[config.mk]
export PLATFORM = asap7
export DESIGN_NAME = nor_burst_engine
export DESIGN_NICKNAME = d
export VERILOG_FILES = /design/src/rtl/nor_burst_engine.sv
export SDC_FILE = /design/constraint.sdc
export NUM_CORES = 1
export LEC_CHECK = 0
export BUFFER_PORTS_ARGS = -buffer_cell BUFx4_ASAP7_75t_R
export CAP_MARGIN = 25
export CORE_UTILIZATION = 46
export CORNER = BC
export CTS_CLUSTER_SIZE = 14
export DETAILED_ROUTE_END_ITERATION = 16
export PLACE_DENSITY = 0.66
export SYNTH_ARGS = -nofsm -noshare
export SYNTH_HDL_FRONTEND = slang
export SYNTH_SLANG_ARGS = --single-unit
[constraint.sdc]
# times in ps, capacitances in fF
create_clock -name mclk -period 593 [get_ports mclk]
set_input_delay 59.3 -clock mclk [delete_from_list [all_inputs] [get_ports mclk]]
set_output_delay 59.3 -clock mclk [all_outputs]
set_load 0.5 [all_outputs]
[src/rtl/nor_burst_engine.sv]
`default_nettype none
// nor_burst_engine: host byte-stream command engine sequencing timed NOR read/write/wait bursts.
// Rev 1.0
module nor_burst_engine #(
   parameter int ADDR_W = 23,
   parameter int DATA_W = 16,
   parameter int T_RD   = 4,
   parameter int T_WSU  = 2,
   parameter int T_WPW  = 4,
   parameter int T_WH   = 2,
   parameter int TMO_W  = 24
) (
   input  logic              mclk,
   input  logic              reset,
   input  logic              in_valid,
   input  logic [7:0]        in_data,
   output logic              in_ack,
   input  logic              out_space,
   output logic [7:0]        out_data,
   output logic              out_wr,
   output logic [ADDR_W-1:0] nor_a,
   output logic [DATA_W-1:0] nor_d_out,
   output logic              nor_d_oe,
   input  logic [DATA_W-1:0] nor_d_in,
   output logic              nor_ce_n,
   output logic              nor_oe_n,
   output logic              nor_we_n,
   output logic              nor_reset_n,
   output logic              nor_bus_oe,
   input  logic              nor_ready,
   output logic              busy
);
   localparam int A_BYTES = (ADDR_W + 7) / 8;
   localparam int D_BYTES = DATA_W / 8;
   localparam int TIM_W   = (TMO_W > 16) ? TMO_W : 16;

   typedef enum logic [3:0] {
      S_IDLE, S_ADDR, S_CNT, S_RD, S_RDOUT, S_WDATA, S_WSU, S_WPW, S_WH, S_WAIT
   } state_t;

   state_t            r_state, w_state_nx;
   logic [ADDR_W-1:0] r_a, w_a_nx, w_a_inc;
   logic [DATA_W-1:0] r_data, w_data_nx;
   logic [DATA_W-1:0] r_dout, w_dout_nx;
   logic [15:0]       r_count, w_count_nx, r_words, w_words_nx;
   logic [TIM_W-1:0]  r_tim, w_tim_nx;
   logic [2:0]        r_idx, w_idx_nx;
   logic              r_inc, w_inc_nx, r_tmo, w_tmo_nx, r_doe, w_doe_nx;
   logic              r_ce_n, w_ce_n_nx, r_oe_n, w_oe_n_nx, r_we_n, w_we_n_nx;
   logic              r_rst_n, w_rst_n_nx, r_bus_oe, w_bus_oe_nx;
   logic [7:0]        w_status;

   assign w_a_inc  = r_a + ADDR_W'(1);
   assign w_status = {r_bus_oe, ~r_rst_n, nor_ready, r_tmo, 1'b0,
                      (DATA_W == 32), (DATA_W == 16), 1'b1};

   always_ff @(posedge mclk or posedge reset) begin
      if (reset) begin
         r_state  <= S_IDLE;
         r_a      <= '0;
         r_data   <= '0;
         r_dout   <= '0;
         r_count  <= '0;
         r_words  <= '0;
         r_tim    <= '0;
         r_idx    <= '0;
         r_inc    <= 1'b0;
         r_tmo    <= 1'b0;
         r_doe    <= 1'b0;
         r_ce_n   <= 1'b1;
         r_oe_n   <= 1'b1;
         r_we_n   <= 1'b1;
         r_rst_n  <= 1'b0;
         r_bus_oe <= 1'b0;
      end else begin
         r_state  <= w_state_nx;
         r_a      <= w_a_nx;
         r_data   <= w_data_nx;
         r_dout   <= w_dout_nx;
         r_count  <= w_count_nx;
         r_words  <= w_words_nx;
         r_tim    <= w_tim_nx;
         r_idx    <= w_idx_nx;
         r_inc    <= w_inc_nx;
         r_tmo    <= w_tmo_nx;
         r_doe    <= w_doe_nx;
         r_ce_n   <= w_ce_n_nx;
         r_oe_n   <= w_oe_n_nx;
         r_we_n   <= w_we_n_nx;
         r_rst_n  <= w_rst_n_nx;
         r_bus_oe <= w_bus_oe_nx;
      end
   end

   always_comb begin
      w_state_nx  = r_state;
      w_a_nx      = r_a;
      w_data_nx   = r_data;
      w_dout_nx   = r_dout;
      w_count_nx  = r_count;
      w_words_nx  = r_words;
      w_tim_nx    = r_tim;
      w_idx_nx    = r_idx;
      w_inc_nx    = r_inc;
      w_tmo_nx    = r_tmo;
      w_doe_nx    = r_doe;
      w_ce_n_nx   = r_ce_n;
      w_oe_n_nx   = r_oe_n;
      w_we_n_nx   = r_we_n;
      w_rst_n_nx  = r_rst_n;
      w_bus_oe_nx = r_bus_oe;
      in_ack      = 1'b0;
      out_wr      = 1'b0;
      out_data    = 8'h00;
      // With no downstream space the whole engine freezes, NOR strobes included.
      if (out_space) begin
         case (r_state)
            S_IDLE: if (in_valid) begin
               in_ack   = 1'b1;
               w_inc_nx = in_data[0];
               w_idx_nx = '0;
               w_tim_nx = '0;
               case (in_data[7:4])
                  4'h0: case (in_data[3:0])
                     4'h1: begin out_wr = 1'b1; out_data = w_status; end
                     4'h2: w_bus_oe_nx = 1'b0;
                     4'h3: w_bus_oe_nx = 1'b1;
                     4'h4: w_rst_n_nx  = 1'b1;
                     4'h5: w_rst_n_nx  = 1'b0;
                     4'h6: w_state_nx  = S_ADDR;
                     4'h7: w_state_nx  = S_CNT;
                     default: ;
                  endcase
                  4'h1: begin
                     w_state_nx = S_RD;
                     w_words_nx = r_count;
                     w_ce_n_nx  = 1'b0;
                     w_oe_n_nx  = 1'b0;
                  end
                  4'h2: begin
                     w_state_nx = S_WDATA;
                     w_words_nx = r_count;
                  end
                  4'h3: begin
                     w_state_nx = S_WAIT;
                     w_tmo_nx   = 1'b0;
                  end
                  default: ;
               endcase
            end
            S_ADDR: if (in_valid) begin
               in_ack   = 1'b1;
               w_a_nx   = ADDR_W'({r_a, in_data});
               w_idx_nx = r_idx + 3'd1;
               if (r_idx == 3'(A_BYTES - 1)) w_state_nx = S_IDLE;
            end
            S_CNT: if (in_valid) begin
               in_ack     = 1'b1;
               w_count_nx = {r_count[7:0], in_data};
               w_idx_nx   = r_idx + 3'd1;
               if (r_idx == 3'd1) w_state_nx = S_IDLE;
            end
            S_RD: begin
               if (r_tim == TIM_W'(T_RD - 1)) begin
                  w_data_nx  = nor_d_in;
                  w_oe_n_nx  = 1'b1;
                  w_ce_n_nx  = 1'b1;
                  w_idx_nx   = '0;
                  w_state_nx = S_RDOUT;
               end else begin
                  w_tim_nx = r_tim + TIM_W'(1);
               end
            end
            S_RDOUT: begin
               out_wr    = 1'b1;
               out_data  = r_data[DATA_W-1 -: 8];
               w_data_nx = r_data << 8;
               w_idx_nx  = r_idx + 3'd1;
               if (r_idx == 3'(D_BYTES - 1)) begin
                  if (r_inc) w_a_nx = w_a_inc;
                  if (r_words == 16'd0) begin
                     w_state_nx = S_IDLE;
                  end else begin
                     w_words_nx = r_words - 16'd1;
                     w_tim_nx   = '0;
                     w_ce_n_nx  = 1'b0;
                     w_oe_n_nx  = 1'b0;
                     w_state_nx = S_RD;
                  end
               end
            end
            S_WDATA: if (in_valid) begin
               in_ack    = 1'b1;
               w_data_nx = DATA_W'({r_data, in_data});
               w_idx_nx  = r_idx + 3'd1;
               if (r_idx == 3'(D_BYTES - 1)) begin
                  w_dout_nx  = DATA_W'({r_data, in_data});
                  w_doe_nx   = 1'b1;
                  w_ce_n_nx  = 1'b0;
                  w_tim_nx   = '0;
                  w_state_nx = S_WSU;
               end
            end
            S_WSU: begin
               if (r_tim == TIM_W'(T_WSU - 1)) begin
                  w_we_n_nx  = 1'b0;
                  w_tim_nx   = '0;
                  w_state_nx = S_WPW;
               end else begin
                  w_tim_nx = r_tim + TIM_W'(1);
               end
            end
            S_WPW: begin
               if (r_tim == TIM_W'(T_WPW - 1)) begin
                  w_we_n_nx  = 1'b1;
                  w_tim_nx   = '0;
                  w_state_nx = S_WH;
               end else begin
                  w_tim_nx = r_tim + TIM_W'(1);
               end
            end
            S_WH: begin
               if (r_tim == TIM_W'(T_WH - 1)) begin
                  w_doe_nx  = 1'b0;
                  w_ce_n_nx = 1'b1;
                  if (r_inc) w_a_nx = w_a_inc;
                  if (r_words == 16'd0) begin
                     w_state_nx = S_IDLE;
                  end else begin
                     w_words_nx = r_words - 16'd1;
                     w_idx_nx   = '0;
                     w_state_nx = S_WDATA;
                  end
               end else begin
                  w_tim_nx = r_tim + TIM_W'(1);
               end
            end
            S_WAIT: begin
               if (nor_ready) begin
                  out_wr     = 1'b1;
                  out_data   = 8'h00;
                  if (r_inc) w_a_nx = w_a_inc;
                  w_state_nx = S_IDLE;
               end else if (&r_tim[TMO_W-1:0]) begin
                  out_wr     = 1'b1;
                  out_data   = 8'hFF;
                  w_tmo_nx   = 1'b1;
                  w_state_nx = S_IDLE;
               end else begin
                  w_tim_nx = r_tim + TIM_W'(1);
               end
            end
            default: w_state_nx = S_IDLE;
         endcase
      end
   end

   assign nor_a       = r_a;
   assign nor_d_out   = r_dout;
   assign nor_d_oe    = r_doe;
   assign nor_ce_n    = r_ce_n;
   assign nor_oe_n    = r_oe_n;
   assign nor_we_n    = r_we_n;
   assign nor_reset_n = r_rst_n;
   assign nor_bus_oe  = r_bus_oe;
   assign busy        = (r_state != S_IDLE);

endmodule
`default_nettype wire

==> results of run 1 <==
## sequential cells by signal, indices dropped and copies added, names as in the netlist
| register | cells |
|---|---|
| nor_a | 23 |
| nor_bus_oe | 1 |
| nor_ce_n | 1 |
| nor_d_oe | 1 |
| nor_d_out | 16 |
| nor_oe_n | 1 |
| nor_reset_n | 1 |
| nor_we_n | 1 |
| r_count | 16 |
| r_data | 16 |
| r_idx | 3 |
| r_inc | 1 |
| r_state | 4 |
| r_tim | 24 |
| r_tmo | 1 |
| r_words | 16 |
## through the flow
stage	total power [mW]	area [um2]	instances
detailed placement	1.57	131	1157
global route	1.97	136	1190
finish	1.90	136	1190
global placement	1.57	131	1157
CTS	1.90	136	1188
floorplan	1.41	123	1008
## synth_stat cells (all sizes together)
| cell type | count |
|---|---|
| DFFASRHQN | 126 |
| INV | 108 |
| AO21 | 83 |
| OA21 | 74 |
| NAND2 | 68 |
| BUF | 54 |
| AND3 | 46 |
| AOI21 | 38 |
| NOR2 | 36 |
| OR3 | 32 |
| AND4 | 28 |
| OAI21 | 26 |
| AND2 | 20 |
| OR2 | 20 |
| OA211 | 19 |
| AO22 | 16 |
| AO32 | 15 |
| OAI22 | 15 |
| OR4 | 13 |
| OR5 | 9 |
| AO221 | 7 |
| AND5 | 6 |
| NAND3 | 6 |
| AOI22 | 5 |
| AOI211 | 3 |
| XNOR2 | 3 |
| OA22 | 2 |
| AO31 | 1 |
| NOR3 | 1 |
| OA33 | 1 |
| TIEHI | 1 |
| XOR2 | 1 |
## layout by cell type (no fill, tap or decap), drive strengths merged, types with 32 or more instances in the layout
cell / instances
AND3: 46
AO21: 83
AOI21: 38
BUF: 107
DFFASRHQN: 126
INV: 121
NAND2: 68
NOR2: 36
OA21: 74
OR3: 32
TIEHI: 126
## cell families after synthesis
| family | after synthesis | synth area share |
|---|---|---|
| other | 1 | 0.000372 |
| AND/OR/NAND/NOR | 285 | 0.227 |
| buffers and inverters | 162 | 0.0764 |
| XOR/XNOR | 4 | 0.00546 |
| flip-flops | 126 | 0.406 |
| AO/OA/AOI/OAI | 305 | 0.285 |
## where the power goes
part | total [mW] | leakage [nW] | switching [mW] | internal (mW)
Sequential | 0.625 | 14.7 | 0.151 | 0.474
Clock | 0.328 | 4.19 | 0.148 | 0.180
Combinational | 0.949 | 52.5 | 0.478 | 0.471
## worst min-delay path, delay by kind of cell
kind / cells / cell delay, ps
buffers and inverters: 3 / 42
## how the worst max path moves through the flow
stage                     from         to  slack (ps)
global route        r_state[0]  nor_a[19]         147
floorplan                reset   nor_ce_n         203
CTS                 r_state[0]  nor_a[19]         167
global placement    r_state[0]  nor_a[19]         175
detailed placement  r_state[0]  nor_a[19]         170
finish              r_state[0]  nor_a[19]         153
## layer usage
metal / global-route usage / part of all wire / routed length [um] / vias to the layer above
M2: 0.244 / 0.38 / 1020 / 5178
M3: 0.196 / 0.51 / 1340 / 567
M5: 0.0202 / 0.022 / 58 / 0
M6: 0 / 0 / 0 / 0
M1: - / - / - / 3353
M7: 0 / 0 / 0 / -
M4: 0.0244 / 0.087 / 230 / 83
## layout make-up
cell class / count / area share
clock buffers: 18 / 0.0260
clock inverters: 13 / 0.00825
inverters: 108 / 0.0351
multi-input cells: 594 / 0.447
flip-flops and latches: 126 / 0.351
well taps: 116 / 0.0248
tie cells: 126 / 0.0405
repair buffers: 89 / 0.0678
## timing repair
item,CTS,global route
setup buffers,0,0
endpoints found under the hold margin,0,4
hold buffers,0,1
==> results.txt, run 1 <==
Status: finished clean
Post-synthesis sequential area ratio: 0.406
Die H: 18.0 um
P&R area growth vs syn: 15.8%
Pre-CTS setup slack: 170 ps
Crit Path Category: flop to flop
Largest net degree at the start of global routing: 67
H-tree levels: 4
Max FO, Critical Path: 26
Cell mode on critical path: OR4x1
Fin crit share: 0.742
Unrepaired setup endpoints after global routing: false
DP Wirelength: 1.84 mm
Worst hold-check path type: input pin to async pin
Final hold violation count: 0
Vias per cell: 7.72
Gate Count Post-Synth: 883
Final ANT Viol Nets: 0
Total congestion overflow: 0
Share of post-route cells with drive strength above 1: 0.250
GRT Overall Usage: 0.0988
Post_cts resized: 0
Synth area leader: DFFASRHQNx1
Fin Clk Skew: 6.52 ps
Avg Inst Size Synth: 0.133 um2
CP Capture Type: flop
Seq cells post-synth: 126
CTS Buffer Depth: 2
Post-synthesis cell area: 118 um2
DRT Pass-1 Iters: 4
Vias: 9181
Total CTS buffers: 17
Distinct cells, synth: 43
Fill count: 1315
Critical Path RT: 649 ps
CP Data Arrival Time: 496 ps
Routed WL per cell: 2.22 um
Core Area: 249 um2
Warnings, synthesis: 1
Capturing point of the worst reg2reg path: nor_a[19]
CTS clk-pin slew, worst paths: 15 ps
DRT iter0 DRCs: 273
# rows: 58
Worst Tran Pin Value: 209 ps
Routability cong.: 0.585
Max-cap violations: 0
Vias in the first global route: 7946
Fmax: 2270 MHz
Die X: 18.0 um
Pwr per Cell Area: 14000 nW/um2
Detailed-route DRC error count: 0
Critical path's top delay family: simple AND/OR/NAND/NOR gates
Port bufs: 84
Fin Hold WS: 14.3 ps
CTS Root Cell: BUFx4
CP Cell Sequence: INVx1 -> OR4x1 -> BUFx3 -> AND2x4 -> OA21x2 -> OR4x1 -> OR4x1 -> OA211x2
CTS tree: built
Sink Count: 126
Synth top area share: 0.406
Slowest CP cell: DFFASRHQNx1
Die footprint: 324 um2
First-pass GRT wire length: 4.17 mm
Clock Latency Late Sink: 65 ps
Reg2reg start: r_state[0]
Footprint of the multi-input gates: 60.8 um2
Worst relative slew slack: 0.346
VDD IR-drop max: 5.33 mV
Worst path buffer plus inverter count: 2
Routed wire length: 2.64 mm
Final WS setup: 153 ps
Sequential cell area: 47.8 um2
Setup Total Neg Slack: 0 ps
CP peak stage delay: 98 ps
Final setup vio count: 0
Synth area leaders: DFFASRHQNx1 (41%), OA21x2 (6.4%), AO21x1 (6.2%)
Starting density of the core: 0.471
Worst setup SP type: flop
Fin crit period: 440 ps
N_diodes: 0
Final-report max-slew violation count: 0
Leakage power: 71.3 nW
Layout Utilization: 0.546
R2R Setup Slk: 153 ps
WP depth: 8
Reg2Reg Depth: 8
Post-layout net count: 1091
# IOs: 85
Power figures use the tool's default switching activity.
==> run 2: changes to the inputs <==
--- a/config.mk
+++ b/config.mk
@@ -11,7 +11,7 @@
 export CORNER = BC
 export CTS_CLUSTER_SIZE = 14
 export DETAILED_ROUTE_END_ITERATION = 16
-export PLACE_DENSITY = 0.66
+export PLACE_DENSITY = 0.69
 export SYNTH_ARGS = -nofsm -noshare
 export SYNTH_HDL_FRONTEND = slang
 export SYNTH_SLANG_ARGS = --single-unit
==> constraint.sdc (replaced) <==
# times in ps, capacitances in fF
create_clock -name mclk -period 370 [get_ports mclk]
set_input_delay 37 -clock mclk [delete_from_list [all_inputs] [get_ports mclk]]
set_output_delay 37 -clock mclk [all_outputs]
set_load 0.5 [all_outputs]
==> results.txt, run 2 (synthesized netlist as in run 1, its figures left out) <==
Routability cong.: 0.580
CTS Buffer Depth: 2
Final setup vio count: 0
Status: finished clean
Routed WL per cell: 2.19 um
Vias in the first global route: 8235
Slowest CP cell: DFFASRHQNx1
DP Wirelength: 1.87 mm
Fin crit period: 361 ps
Leakage power: 74.1 nW
Crit Path Category: flop to output port
Max-cap violations: 0
Final ANT Viol Nets: 0
Fin Hold WS: 6.58 ps
Fin Clk Skew: 5.99 ps
CTS clk-pin slew, worst paths: 14 ps
Max reg flops: 24
Routed wire length: 2.67 mm
Vias: 9279
DRT Pass-1 Iters: 4
Design area: 139 um2
Critical path's top delay family: simple AND/OR/NAND/NOR gates
Total CTS buffers: 17
Worst relative slew slack: 0.553
CTS tree: built
First-pass GRT wire length: 4.21 mm
Die H: 18.0 um
DRT iter0 DRCs: 290
Worst hold-check path type: input pin to flop
Vias per cell: 7.62
Port bufs: 84
Largest register by flop count: r_tim
Die footprint: 324 um2
VDD IR-drop max: 7.50 mV
GRT Overall Usage: 0.0993
Fmax: 2770 MHz
Worst setup SP type: flop
Cell Area, Placed: 133 um2
H-tree levels: 4
Post-layout net count: 1119
Unrepaired setup endpoints after global routing: false
Critical Path RT: 333 ps
CP Data Arrival Time: 324 ps
Fin crit share: 0.974
Detailed-route DRC error count: 0
Commonest cells after routing, fill and taps aside: DFFASRHQNx1 (126), TIEHIx1 (126), INVx1 (105), BUFx4 (85), AO21x1 (83)
Sink Count: 126
Share of post-route cells with drive strength above 1: 0.270
Largest net degree at the start of global routing: 66
Total congestion overflow: 0
# rows: 58
CP Cell Sequence: OR5x1 -> OR4x2 -> NOR3x1 -> AND3x2 -> INVx1 -> OA211x2 -> NOR2x1 -> BUFx4
Die X: 18.0 um
Setup Total Neg Slack: 0 ps
# IOs: 85
Core Area: 249 um2
Pwr per Cell Area: 22400 nW/um2
Clock Latency Late Sink: 65 ps
Starting density of the core: 0.471
Final hold violation count: 0
Overall power: 3.11 mW
N_diodes: 0
Final-report max-slew violation count: 0
Max FO, Critical Path: 8
Placed cells: 1174
CP peak stage delay: 53 ps
Worst hold stages: 4
WP depth: 8
P&R area growth vs syn: 18.1%
Worst Tran Pin Value: 143 ps
Finished Layout Cells: 1218
CP Capture Type: output port
CTS Root Cell: BUFx4
Reg2Reg Depth: 9
Worst path buffer plus inverter count: 2
-- run 2: cell types whose count changed in the layout (fill, tap and decap cells not counted), sizes merged --
cell | previous run | this run
BUF | 107 | 137
INV | 121 | 119
-- run 2: worst paths after layout --
path / startpoint / end / slack, ps
max: r_tim[3] / out_data[0] / 9
min: nor_d_in[11] / r_data[11] / 7
max reg2reg: r_state[2] / r_tim[14] / 48
min reg2reg: r_data[9] / r_data[9] / 39
max in group asynchronous: reset / nor_oe_n / 290
min in group asynchronous: reset / r_tim[10] / 11
-- run 2: area by class of cell --
cell class	count	area, um2
tap	116	3.38
fill	1358	111
clock buffer	20	4.01
tie	126	5.51
inverter	108	4.78
sequential	126	47.8
multi-input combinational	594	60.8
timing repair buffer	117	11.7
clock inverter	11	0.977
-- run 2: timing repair --
| item | in CTS | in global routing |
|---|---|---|
| setup endpoints to repair | 2 | 2 |
| cloned | 0 | 0 |
| setup buffers | 1 | 1 |
| hold endpoints to repair | 16 | 8 |
| pin swaps | 0 | 1 |
| gates resized for setup | 0 | 1 |
| hold buffers | 8 | 2 |
-- run 2: power by group --
| group | switching, mW | internal [mW] | total (mW) |
|---|---|---|---|
| clock network | 0.239 | 0.322 | 0.561 |
| logic | 0.819 | 0.770 | 1.59 |
| registers | 0.200 | 0.759 | 0.959 |
-- run 2: worst min-delay path, stage by stage --
cell,delay (ps)
BUFx4,16
NAND2x1,8
OA211x2,17
AOI21x1,5
-- run 2: routing by layer --
layer  global-route usage  wire length, um
M4                 0.0265              248
M6                      0                0
M2                  0.244             1040
M5                 0.0164               52
M3                  0.199             1330
M7                      0                0
-- run 2: stage by stage --
stage | utilization | worst slack [ps]
after floorplan | - | 2.63
after global placement | 0.532 | 59.8
after detailed placement | 0.532 | 54.8
after CTS | 0.555 | 1.28
after global routing | 0.557 | 1.62
final | 0.557 | 9.48
==> run 3: changes to the inputs <==
--- a/config.mk
+++ b/config.mk
@@ -11,7 +11,8 @@
 export CORNER = BC
 export CTS_CLUSTER_SIZE = 14
 export DETAILED_ROUTE_END_ITERATION = 16
-export PLACE_DENSITY = 0.69
+export PLACE_DENSITY = 0.77
+export SKIP_CTS_REPAIR_TIMING = 1
 export SYNTH_ARGS = -nofsm -noshare
 export SYNTH_HDL_FRONTEND = slang
 export SYNTH_SLANG_ARGS = --single-unit
==> results.txt, run 3 (synthesized netlist as in run 1, its figures left out) <==
Fill count: 1271
DRT Pass-1 Iters: 4
Fin crit period: 359 ps
Detailed-route DRC error count: 0
Port bufs: 84
Max-cap violations: 0
Worst relative slew slack: 0.546
Commonest cells after routing, fill and taps aside: DFFASRHQNx1 (126), TIEHIx1 (126), INVx1 (105), BUFx4 (85), AO21x1 (83)
P&R area growth vs syn: 18.1%
VDD IR-drop max: 9.21 mV
Placed cells: 1172
Final-report max-slew violation count: 0
CP Data Arrival Time: 322 ps
Crit Path Category: flop to output port
Fin Hold WS: 5.08 ps
CTS clk-pin slew, worst paths: 16 ps
Capturing point of the worst reg2reg path: nor_a[0]
First-pass GRT wire length: 4.12 mm
Worst hold-check path type: input pin to flop
Worst setup SP type: flop
Reg2reg start: r_state[3]
Fin Clk Skew: 5.74 ps
CTS Root Cell: BUFx4
Max FO, Critical Path: 11
H-tree levels: 4
Pre-CTS setup slack: 62.6 ps
Vias per cell: 7.68
N_diodes: 0
Routed WL per cell: 2.17 um
Critical Path RT: 333 ps
Fmax: 2780 MHz
Core Area: 249 um2
Leakage power: 74.4 nW
Sequential cell area: 47.8 um2
Worst Tran Pin Value: 145 ps
# IOs: 85
Final hold violation count: 0
R2R Setup Slk: 55 ps
Vias in the first global route: 8079
# rows: 58
Fin crit share: 0.971
DP Wirelength: 1.86 mm
Total CTS buffers: 17
Clock Latency Late Sink: 64 ps
Reg2Reg Depth: 8
Final WS setup: 10.8 ps
Die X: 18.0 um
Setup crit end: out_data[0]
Worst setup startpoint: r_state[3]
Footprint of the multi-input gates: 60.8 um2
Unrepaired setup endpoints after global routing: false
Post-layout net count: 1121
Setup Total Neg Slack: 0 ps
Vias: 9364
CTS Buffer Depth: 2
Final setup vio count: 0
CTS tree: built
Starting density of the core: 0.471
DRT iter0 DRCs: 256
Final ANT Viol Nets: 0
Max reg flops: 24
Total congestion overflow: 0
GRT Overall Usage: 0.0975
Sink Count: 126
Finished Layout Cells: 1219
Die H: 18.0 um
Largest net degree at the start of global routing: 67
Die footprint: 324 um2
Routed wire length: 2.65 mm
Routability cong.: 0.581
Pwr per Cell Area: 22200 nW/um2
Share of post-route cells with drive strength above 1: 0.271
Largest register by flop count: r_tim
Status: finished clean
CP Capture Type: output port
## run 3: changes by cell type in the layout (fill, tap and decap cells not counted)
cell	delta
BUFx12	-1
BUFx3	-1
BUFx6f	+3
BUFx8	-1
INVx3	+1
## run 3: metal layers
layer,vias up,part of all wire,GRT usage,wire length [um]
M7,-,0,0,0
M6,0,0,0,0
M5,2,0.030,0.0269,80
M4,92,0.12,0.0265,319
M3,731,0.49,0.191,1300
M2,5127,0.36,0.235,942
M1,3412,-,-,-
## run 3: critical path, stage by stage, from the launching register on
cell	delay (ps)
DFFASRHQNx1	69
NAND2x1	21
NOR2x1	28
INVx2	19
OR5x1	53
OA211x2	41
NOR2x1	8
BUFx4	18
## run 3: final cells by class
type / count / area share
Tap cell: 116 / 0.0243
Multi-Input combinational cell: 594 / 0.438
Tie cell: 126 / 0.0397
Sequential cell: 126 / 0.344
Inverter: 108 / 0.0344
Clock inverter: 12 / 0.00756
Clock buffer: 18 / 0.0259
Timing Repair Buffer: 119 / 0.0865
## run 3: worst min path at each step
| stage | depth (start not counted) | startpoint | slack [ps] | end |
|---|---|---|---|---|
| 4_1_cts | 2 | in_data[3] | -2 | r_count[3] |
| 3_3_place_gp | 1 | r_data[8] | 39 | r_data[8] |
| 3_5_place_dp | 1 | r_data[8] | 39 | r_data[8] |
| 5_1_grt | 4 | nor_d_in[11] | 4 | r_data[11] |
| 6_report | 4 | nor_d_in[10] | 5 | r_data[10] |
| 2_1_floorplan | 1 | r_data[8] | 37 | r_data[8] |
## run 3: where the power goes
part / internal (mW) / switching (mW) / total (mW)
Combinational: 0.774 / 0.817 / 1.59
Clock: 0.293 / 0.238 / 0.531
Sequential: 0.759 / 0.208 / 0.966
## run 3: stage by stage
| step | util | area [um2] | power, mW |
|---|---|---|---|
| final | 0.557 | 139 | 3.09 |
| after global placement | 0.532 | 133 | 2.53 |
| after detailed placement | 0.532 | 133 | 2.54 |
| after floorplan | - | 123 | 2.26 |
| after CTS | 0.550 | 137 | 3.07 |
| after global routing | 0.557 | 139 | 3.19 |
